<file path="src/rtl/lru_repl_pkg.sv">
// Shared types and constants for the L1 replacement controller.
// Descriptor fields are sized for the largest supported geometry; users slice them.
package lru_repl_pkg;

    localparam int PERF_CNT_WIDTH      = 32;
    localparam int MAX_WAYS            = 8;
    localparam int MAX_TAG_WIDTH       = 64;
    localparam int MAX_SET_INDEX_WIDTH = 16;

    typedef enum logic [2:0] {
        IDLE,
        SELECT,
        EVICT,
        FILL_REQ,
        FILL_WAIT,
        UPDATE
    } repl_state_t;

    typedef struct packed {
        logic [MAX_SET_INDEX_WIDTH-1:0]    set;
        logic [MAX_TAG_WIDTH-1:0]          tag;
        logic [MAX_WAYS-1:0]               valids;
        logic [MAX_WAYS-1:0]               dirty;
        logic [MAX_WAYS*MAX_TAG_WIDTH-1:0] tags;
    } miss_desc_t;

endpackage

</file>
<file path="src/rtl/lru_replacement_ctrl_sat_counter.sv">
// Saturating up-counter used for the optional performance counters.
module sat_counter #(
    parameter int WIDTH = 32
) (
    input  logic             clk,
    input  logic             reset,
    input  logic             inc,
    output logic [WIDTH-1:0] count
);

    always_ff @(posedge clk or negedge reset) begin
        if (!reset) begin
            count <= '0;
        end else if (inc && (count != {WIDTH{1'b1}})) begin
            count <= count + {{(WIDTH-1){1'b0}}, 1'b1};
        end
    end

endmodule

</file>
<file path="src/rtl/lru_replacement_ctrl.sv">
// Replacement controller between L1 tag lookup and the tree-PLRU state block.
// Optional perf counters are enabled by defining LRU_REPL_CTRL_PERF_EN.
module lru_replacement_ctrl
    import lru_repl_pkg::*;
#(
    parameter int NUM_SETS        = 32,
    parameter int NUM_WAYS        = 4,
    parameter int TAG_WIDTH       = 20,
    parameter int SET_INDEX_WIDTH = $clog2(NUM_SETS),
    parameter int WAY_INDEX_WIDTH = (NUM_WAYS > 1) ? $clog2(NUM_WAYS) : 1
) (
    input  logic                           clk,
    input  logic                           reset,
    input  logic                           lookup_valid,
    output logic                           lookup_ready,
    input  logic [SET_INDEX_WIDTH-1:0]     lookup_set,
    input  logic [TAG_WIDTH-1:0]           lookup_tag,
    input  logic                           lookup_hit,
    input  logic [WAY_INDEX_WIDTH-1:0]     lookup_hit_way,
    input  logic [NUM_WAYS-1:0]            lookup_valids,
    input  logic [NUM_WAYS-1:0]            lookup_dirty,
    input  logic [NUM_WAYS*TAG_WIDTH-1:0]  lookup_tags,
    output logic                           plru_read_en,
    output logic [SET_INDEX_WIDTH-1:0]     plru_read_set,
    output logic [NUM_WAYS-1:0]            plru_read_valids,
    input  logic [WAY_INDEX_WIDTH-1:0]     plru_read_way,
    output logic                           plru_update_en,
    output logic [SET_INDEX_WIDTH-1:0]     plru_update_set,
    output logic [WAY_INDEX_WIDTH-1:0]     plru_update_way,
    output logic                           evict_valid,
    input  logic                           evict_ready,
    output logic [SET_INDEX_WIDTH-1:0]     evict_set,
    output logic [WAY_INDEX_WIDTH-1:0]     evict_way,
    output logic [TAG_WIDTH-1:0]           evict_tag,
    output logic                           fill_valid,
    input  logic                           fill_ready,
    output logic [SET_INDEX_WIDTH-1:0]     fill_set,
    output logic [WAY_INDEX_WIDTH-1:0]     fill_way,
    output logic [TAG_WIDTH-1:0]           fill_tag,
    input  logic                           fill_done,
`ifdef LRU_REPL_CTRL_PERF_EN
    output logic [PERF_CNT_WIDTH-1:0]      perf_hits,
    output logic [PERF_CNT_WIDTH-1:0]      perf_misses,
    output logic [PERF_CNT_WIDTH-1:0]      perf_evictions,
`endif
    output logic                           busy
);

    repl_state_t                state_reg, state_next;
    miss_desc_t                 desc_reg, desc_next;
    logic [WAY_INDEX_WIDTH-1:0] victim_way_reg;
    logic [WAY_INDEX_WIDTH-1:0] sel_way;
    logic                       upd_en_reg;
    logic [SET_INDEX_WIDTH-1:0] upd_set_reg;
    logic [WAY_INDEX_WIDTH-1:0] upd_way_reg;
    logic                       accept;
    logic                       hit_accept;
    logic                       miss_accept;

    // A single-way cache has only one possible victim.
    generate
        if (NUM_WAYS == 1) begin : g_one_way
            assign sel_way = '0;
        end else begin : g_multi_way
            assign sel_way = plru_read_way;
        end
    endgenerate

    assign lookup_ready = (state_reg == IDLE);
    assign accept       = lookup_valid && lookup_ready;
    assign hit_accept   = accept && lookup_hit;
    assign miss_accept  = accept && !lookup_hit;
    assign busy         = (state_reg != IDLE);

    always_comb begin
        desc_next                                = '0;
        desc_next.set[SET_INDEX_WIDTH-1:0]       = lookup_set;
        desc_next.tag[TAG_WIDTH-1:0]             = lookup_tag;
        desc_next.valids[NUM_WAYS-1:0]           = lookup_valids;
        desc_next.dirty[NUM_WAYS-1:0]            = lookup_dirty;
        desc_next.tags[NUM_WAYS*TAG_WIDTH-1:0]   = lookup_tags;
    end

    always_comb begin
        state_next = state_reg;
        case (state_reg)
            IDLE:      if (miss_accept) state_next = SELECT;
            SELECT: begin
                if (desc_reg.valids[sel_way] && desc_reg.dirty[sel_way]) state_next = EVICT;
                else                                                     state_next = FILL_REQ;
            end
            EVICT:     if (evict_ready) state_next = FILL_REQ;
            FILL_REQ:  if (fill_ready)  state_next = FILL_WAIT;
            FILL_WAIT: if (fill_done)   state_next = UPDATE;
            UPDATE:    state_next = IDLE;
            default:   state_next = IDLE;
        endcase
    end

    always_ff @(posedge clk or negedge reset) begin
        if (!reset) begin
            state_reg      <= IDLE;
            desc_reg       <= '0;
            victim_way_reg <= '0;
            upd_en_reg     <= 1'b0;
            upd_set_reg    <= '0;
            upd_way_reg    <= '0;
        end else begin
            state_reg <= state_next;
            if (miss_accept) begin
                desc_reg <= desc_next;
            end
            if (state_reg == SELECT) begin
                victim_way_reg <= sel_way;
            end
            // Hits and refill completion can never overlap: lookups are blocked while busy.
            upd_en_reg <= hit_accept || ((state_reg == FILL_WAIT) && fill_done);
            if (hit_accept) begin
                upd_set_reg <= lookup_set;
                upd_way_reg <= lookup_hit_way;
            end else if ((state_reg == FILL_WAIT) && fill_done) begin
                upd_set_reg <= desc_reg.set[SET_INDEX_WIDTH-1:0];
                upd_way_reg <= victim_way_reg;
            end
        end
    end

    assign plru_read_en     = (state_reg == SELECT);
    assign plru_read_set    = desc_reg.set[SET_INDEX_WIDTH-1:0];
    assign plru_read_valids = desc_reg.valids[NUM_WAYS-1:0];

    assign plru_update_en   = upd_en_reg;
    assign plru_update_set  = upd_set_reg;
    assign plru_update_way  = upd_way_reg;

    assign evict_valid = (state_reg == EVICT);
    assign evict_set   = desc_reg.set[SET_INDEX_WIDTH-1:0];
    assign evict_way   = victim_way_reg;
    assign evict_tag   = desc_reg.tags[int'(victim_way_reg)*TAG_WIDTH +: TAG_WIDTH];

    assign fill_valid  = (state_reg == FILL_REQ);
    assign fill_set    = desc_reg.set[SET_INDEX_WIDTH-1:0];
    assign fill_way    = victim_way_reg;
    assign fill_tag    = desc_reg.tag[TAG_WIDTH-1:0];

`ifdef LRU_REPL_CTRL_PERF_EN
    logic [2:0]                perf_inc;
    logic [PERF_CNT_WIDTH-1:0] perf_cnt [3];

    assign perf_inc[0] = hit_accept;
    assign perf_inc[1] = miss_accept;
    assign perf_inc[2] = evict_valid && evict_ready;

    generate
        for (genvar gi = 0; gi < 3; gi++) begin : g_perf
            sat_counter #(
                .WIDTH (PERF_CNT_WIDTH)
            ) u_cnt (
                .clk   (clk),
                .reset (reset),
                .inc   (perf_inc[gi]),
                .count (perf_cnt[gi])
            );
        end
    endgenerate

    assign perf_hits      = perf_cnt[0];
    assign perf_misses    = perf_cnt[1];
    assign perf_evictions = perf_cnt[2];
`endif

endmodule
</file>
<file path="config.mk">
export PLATFORM = ihp-sg13g2
export DESIGN_NAME = lru_replacement_ctrl
export DESIGN_NICKNAME = d
export VERILOG_FILES = /design/src/rtl/lru_repl_pkg.sv /design/src/rtl/lru_replacement_ctrl_sat_counter.sv /design/src/rtl/lru_replacement_ctrl.sv
export SDC_FILE = /design/constraint.sdc
export NUM_CORES = 1
export LEC_CHECK = 0
export ABC_AREA = 1
export BUFFER_PORTS_ARGS = -buffer_cell sg13g2_buf_2
export CAP_MARGIN = 20
export CORE_AREA = 17 17 160 163
export CTS_BUF_LIST = sg13g2_buf_8
export DETAILED_ROUTE_END_ITERATION = 8
export DIE_AREA = 0 0 177 180
export PLACE_DENSITY = 0.79
export RECOVER_POWER = 25
export SLEW_MARGIN = 20
export SYNTH_ARGS = -nofsm -noshare
export SYNTH_HDL_FRONTEND = slang
export SYNTH_SLANG_ARGS = --single-unit
</file>
<file path="constraint.sdc">
create_clock -name clk -period 1.3 [get_ports clk]
set_clock_uncertainty 0.1 [all_clocks]
set_input_delay 0.26 -clock clk [delete_from_list [all_inputs] [get_ports clk]]
set_output_delay 0.26 -clock clk [all_outputs]
set_load 0.01 [all_outputs]
</file>
==> out/qor.csv, run 1 <==
metric,value,unit
status,"complete, but fails checks",
violations,"max-fanout violations, negative setup slack",
grt_pass1_wl,35100,µm
ys_types,18,
ir_drop,12.3,mV
design_area,14100,µm²
finalCriticalPeriod,1.40,ns
cts_root_buf,buf_8,
relSlewSlack,0.878,
syn_area,10600,µm²
grt_max_degree,17,
max-cap-violations,0,
final_cell_mix,"buf_2 (212), dfrbpq_1 (122), mux2_1 (113)",
largest_reg_flops,84,
drcViolationCount,0,
start_util,0.518,
min_to,desc_reg[12],
gr-total-overflow,0,
gp_congestion,0.590,
fin_util,0.687,
wl_per_cell,31.0,µm
worstPathRequired,0.94,ns
startpoint_type,register,
tritoncts,built,
antenna_cells,0,
nNetsFinal,876,
path_common_cell,buf_8,
rrSetupSlack,0.08,ns
die_w,177,µm
finalHoldViolCount,0,
core_area,20500,µm²
drv_fanout,1,
finalSetupViolations,20,
first_global_vias,4886,
critical_path_buf_inv_count,3,
finalNonFillerCells,752,
cp_slowest_cell,dfrbpq_2,
worstRegToRegCells,9,
power_density,1310,nW/µm²
io_pins,200,
rsz0062_at_grt,true,
cts.sinks,126,
grt_usage,0.0965,
synthCells,492,
min_from,lookup_tags[12],
ys_warn_count,1,
p_leak,530,nW
critical_path_class,reg -> out,
fillers,925,
synthesis.nets,616,
arrival,1.04,ns
cts_buffers,49,
max_stage_delay,0.25,ns
setup.worst_path.start,evict_way[0],
synth.avg_cell_area,21.6,µm²
timing.fmax,0.716,GHz
dp_hpwl,17900,µm
tap_cells,0,
drive_gt1_frac,0.461,
yosysSeqAreaShare,0.582,
layout_commonest_cell,buf_2,
vias,4385,
path_cells,buf_8 -> buf_8 -> a21oi_2 -> a22oi_1 -> buf_2,
setup_slack,-0.0966,ns
clk_latency,0.29,ns
ys_ff_latch,126,
slew_violations,0,
portBuffers,199,
path_max_fanout,6,
critPathTopFamily,buffers and inverters,
rows,38,
detail-route-antenna-nets,0,
htree_levels,5,
routed_via_density,5.83,
period_share,1.07,
tightestPinTransition,0.305,ns
firstDrtPassIters,4,
placed_cell_area,12300,µm²
dp_cells,689,
die_area,31900,µm²
end_kind,primary output,
hp-class,in -> reg,
die_h,180,µm
regToRegEndpoint,desc_reg[15],
r2r_start,state_reg[1],
area_growth,32.6,%
clock_path_buffers,3,
power,18.4,mW
min_delay_path_depth,2,
clk_pin_slew_worst_paths,0.02,ns
antenna_found_initial,0,
drtIter0Drc,289,
drt_wl_total,23300,µm
[report_power, final]
group          total [mW]  switching, mW  internal (mW)
clock                4.04           1.28           2.75
sequential           8.74          0.817           7.92
combinational        5.58           2.43           3.16
[metal layers]
layer | vias to the layer above | global-route usage | wire, µm | part of all wire
Metal1 | 2283 | - | - | -
Metal2 | 2035 | 0.226 | 12000 | 0.52
Metal3 | 67 | 0.163 | 10900 | 0.47
Metal4 | 0 | 0.00317 | 402 | 0.017
Metal5 | - | 0 | 0 | 0
[worst max path at each step]
stage               endpoint  depth (start not counted)
2_1_floorplan   evict_set[0]                          9
3_3_place_gp     desc_reg[6]                          6
3_5_place_dp     desc_reg[5]                          6
4_1_cts        evict_tag[18]                          6
5_1_grt         evict_tag[2]                          6
6_report       evict_tag[19]                          5
[cell usage after synthesis]
| cell | n | area [µm²] |
|---|---|---|
| dfrbpq_1 | 126 | 6170 |
| mux2_1 | 113 | 2050 |
| nand2_1 | 77 | 559 |
| buf_1 | 56 | 406 |
| a21oi_1 | 45 | 408 |
| a22oi_1 | 27 | 293 |
| inv_1 | 15 | 81.6 |
| buf_16 | 8 | 363 |
| buf_4 | 6 | 87.1 |
| nand3_1 | 5 | 45.4 |
| nor2_1 | 3 | 21.8 |
| nor2_2 | 3 | 32.7 |
| nor3_1 | 3 | 27.2 |
| inv_2 | 1 | 7.26 |
| nand2_2 | 1 | 10.9 |
| nand2b_1 | 1 | 9.07 |
| nor4_2 | 1 | 21.8 |
| o21ai_1 | 1 | 9.07 |
[cells by family after synthesis]
| logic type | synth area share |
|---|---|
| compound gates | 0.0670 |
| simple gates | 0.0686 |
| flops | 0.582 |
| buf+inv | 0.0891 |
| mux | 0.193 |
[metrics by stage]
| stage | setup TNS [ns] | setup slack (ns) | hold WS, ns |
|---|---|---|---|
| after detailed placement | -0.349 | -0.0355 | 0.188 |
| final | -1.31 | -0.0966 | 0.0554 |
| after CTS | -1.55 | -0.110 | 0.0399 |
| after global routing | -2.81 | -0.162 | 0.0206 |
| after floorplan | 0 | 0.161 | 0.197 |
| after global placement | 0 | 0.00528 | 0.182 |
[final cells by class]
cell class / count / area, µm² / area share
Sequential cell: 126 / 6180 / 0.439
Multi-Input combinational cell: 280 / 3670 / 0.261
Timing Repair Buffer: 279 / 2950 / 0.210
Clock buffer: 49 / 1160 / 0.0822
Inverter: 16 / 102 / 0.00722
Clock inverter: 2 / 10.9 / 0.000774
[worst register-to-register path, delay by kind of cell, from the launching register on]
family	cells	stage delay (ns)
buf+inv	5	0.44
simple gates	3	0.24
flops	1	0.19
mux	1	0.14
[timing repair]
| action | in CTS | in global routing |
|---|---|---|
| pin swaps | 15 | 23 |
| gates resized for setup | 43 | 58 |
| hold buffers | 0 | 0 |
| endpoints found under the setup margin | 56 | 100 |
| setup buffers | 5 | 7 |
Power figures use the tool's default switching activity.
==> run 2: changes to the inputs <==
Settings changed: SETUP_SLACK_MARGIN set to 0.05.
==> out/qor.csv, run 2 (synthesis gave the netlist of run 1 again) <==
metric,value,unit,change
status,"complete, but fails checks",,unchanged
violations,"max-fanout violations, negative setup slack",,unchanged
wl_per_cell,31.1,µm,was 31.0 µm
cts.hold.buffers_added,0,,unchanged
fin_setup_tns,-1.16,ns,was -1.31 ns
gr-total-overflow,0,,unchanged
grt_pass1_wl,35300,µm,was 35100 µm
tap_cells,0,,unchanged
rows,38,,unchanged
tightestPinTransition,0.240,ns,was 0.305 ns
wl_metal3,11000,µm,was 10900 µm
ir_drop,13.3,mV,was 12.3 mV
gp_congestion,0.590,,unchanged
finalSetupViolations,20,,unchanged
path_max_fanout,8,,was 6
grt_usage,0.0968,,was 0.0965
startpoint_type,register,,unchanged
layout_commonest_cell,buf_2,,unchanged
die_w,177,µm,unchanged
antenna_cells,0,,unchanged
drcViolationCount,0,,unchanged
clk_latency,0.30,ns,was 0.29 ns
critical_path_class,reg -> out,,unchanged
drtIter0Drc,249,,was 289
max_stage_delay,0.23,ns,was 0.25 ns
critical_path_buf_inv_count,4,,was 3
drive_gt1_frac,0.449,,was 0.461
io_pins,200,,unchanged
largest_reg_flops,84,,unchanged
antenna_found_initial,0,,unchanged
cts_root_buf,buf_8,,unchanged
core_area,20500,µm²,unchanged
vias,4421,,was 4385
hp-class,in -> reg,,unchanged
cts.sinks,126,,unchanged
dp_hpwl,17900,µm,unchanged
detail-route-antenna-nets,0,,unchanged
timing.fmax,0.721,GHz,was 0.716 GHz
drv_fanout,1,,unchanged
htree_levels,5,,unchanged
clk_pin_slew_worst_paths,0.02,ns,about the same
final_cell_mix,"buf_2 (217), dfrbpq_1 (121), mux2_1 (113)",,"was buf_2 (212), dfrbpq_1 (122), mux2_1 (113)"
cts_buffers,49,,unchanged
routed_via_density,5.84,,was 5.83
grt_max_degree,17,,unchanged
end_kind,primary output,,unchanged
portBuffers,199,,unchanged
worstPathRequired,0.94,ns,about the same
power_density,1310,nW/µm²,about the same
area_growth,32.3,%,was 32.6%
rsz0062_at_grt,true,,unchanged
route.metal4.wl,430,µm,was 402 µm
relSlewSlack,0.904,,was 0.878
arrival,1.03,ns,was 1.04 ns
first_global_vias,4913,,was 4886
max-cap-violations,0,,unchanged
tritoncts,built,,unchanged
drt_wl_total,23500,µm,was 23300 µm
path_cells,inv_4 -> buf_8 -> buf_16 -> nand2_1 -> a22oi_1 -> buf_2,,was buf_8 -> buf_8 -> a21oi_2 -> a22oi_1 -> buf_2
slew_violations,0,,unchanged
finalHoldViolCount,0,,unchanged
fin_util,0.685,,was 0.687
start_util,0.518,,unchanged
clock_path_buffers,3,,unchanged
period_share,1.07,,about the same
whs,0.0533,ns,was 0.0554 ns
setup_slack,-0.0866,ns,was -0.0966 ns
power,18.3,mW,was 18.4 mW
critPathTopFamily,buffers and inverters,,unchanged
cp_slowest_cell,dfrbpq_2,,unchanged
nNetsFinal,881,,was 876
firstDrtPassIters,4,,unchanged
die_h,180,µm,unchanged
finalCriticalPeriod,1.39,ns,was 1.40 ns
p_leak,531,nW,was 530 nW
die_area,31900,µm²,unchanged
wl_metal2,12100,µm,was 12000 µm
-- run 2: changes by cell type in the layout (fill, tap and decap cells not counted), moves of 2 or more --
cell / delta
nand2_1: +11
nand2_2: -11
buf_2: +5
buf_8: +5
a21oi_1: +3
a21oi_2: -3
buf_16: -3
inv_2: -2
-- run 2: what timing repair did --
item | CTS | global route
setup buffers | 8 | 9
resized for setup | 45 | 48
pin swaps | 16 | 13
endpoints found under the setup margin | 112 | 113
-- run 2: per-layer routing --
layer   share of wire  up-vias  GRT usage
Metal1              -     2292          -
Metal2           0.52     2052      0.225
Metal3           0.47       77      0.164
Metal4          0.018        0    0.00400
Metal5              0        -          0
-- run 2: final timing paths --
| check | cells after the start | to | slack (ns) | startpoint |
|---|---|---|---|---|
| worst min register to register | 2 | plru_update_set[4] | 0.19 | plru_update_set[4] |
| max in group asynchronous | 3 | desc_reg[8] | 0.33 | reset |
| worst max-delay path | 6 | evict_tag[8] | -0.09 | evict_way[0] |
| worst min-delay path | 2 | desc_reg[12] | 0.05 | lookup_tags[12] |
| worst max register to register | 8 | desc_reg[46] | 0.09 | state_reg[1] |
| min in group asynchronous | 2 | desc_reg[515] | 0.34 | reset |
-- run 2: metrics by stage --
stage	cell area, µm²	cells	setup slack (ns)
after global routing	14000	757	-0.153
final	14000	757	-0.0866
after floorplan	10600	492	0.161
after global placement	12300	689	0.00528
after detailed placement	12300	689	-0.0355
after CTS	13700	748	-0.0910
-- run 2: where the power goes --
group          switching, mW  total (mW)  internal [mW]
clock                   1.30        4.05           2.75
combinational           2.43        5.54           3.11
sequential             0.794        8.72           7.92
total                   4.52        18.3           13.8
-- run 2: layout make-up --
class / instances / area [µm²]
fillers: 934 / 6450
flip-flops and latches: 126 / 6180
multi-input cells: 280 / 3610
repair buffers: 284 / 2950
clock buffers: 49 / 1160
inverters: 16 / 116
clock inverters: 2 / 10.9
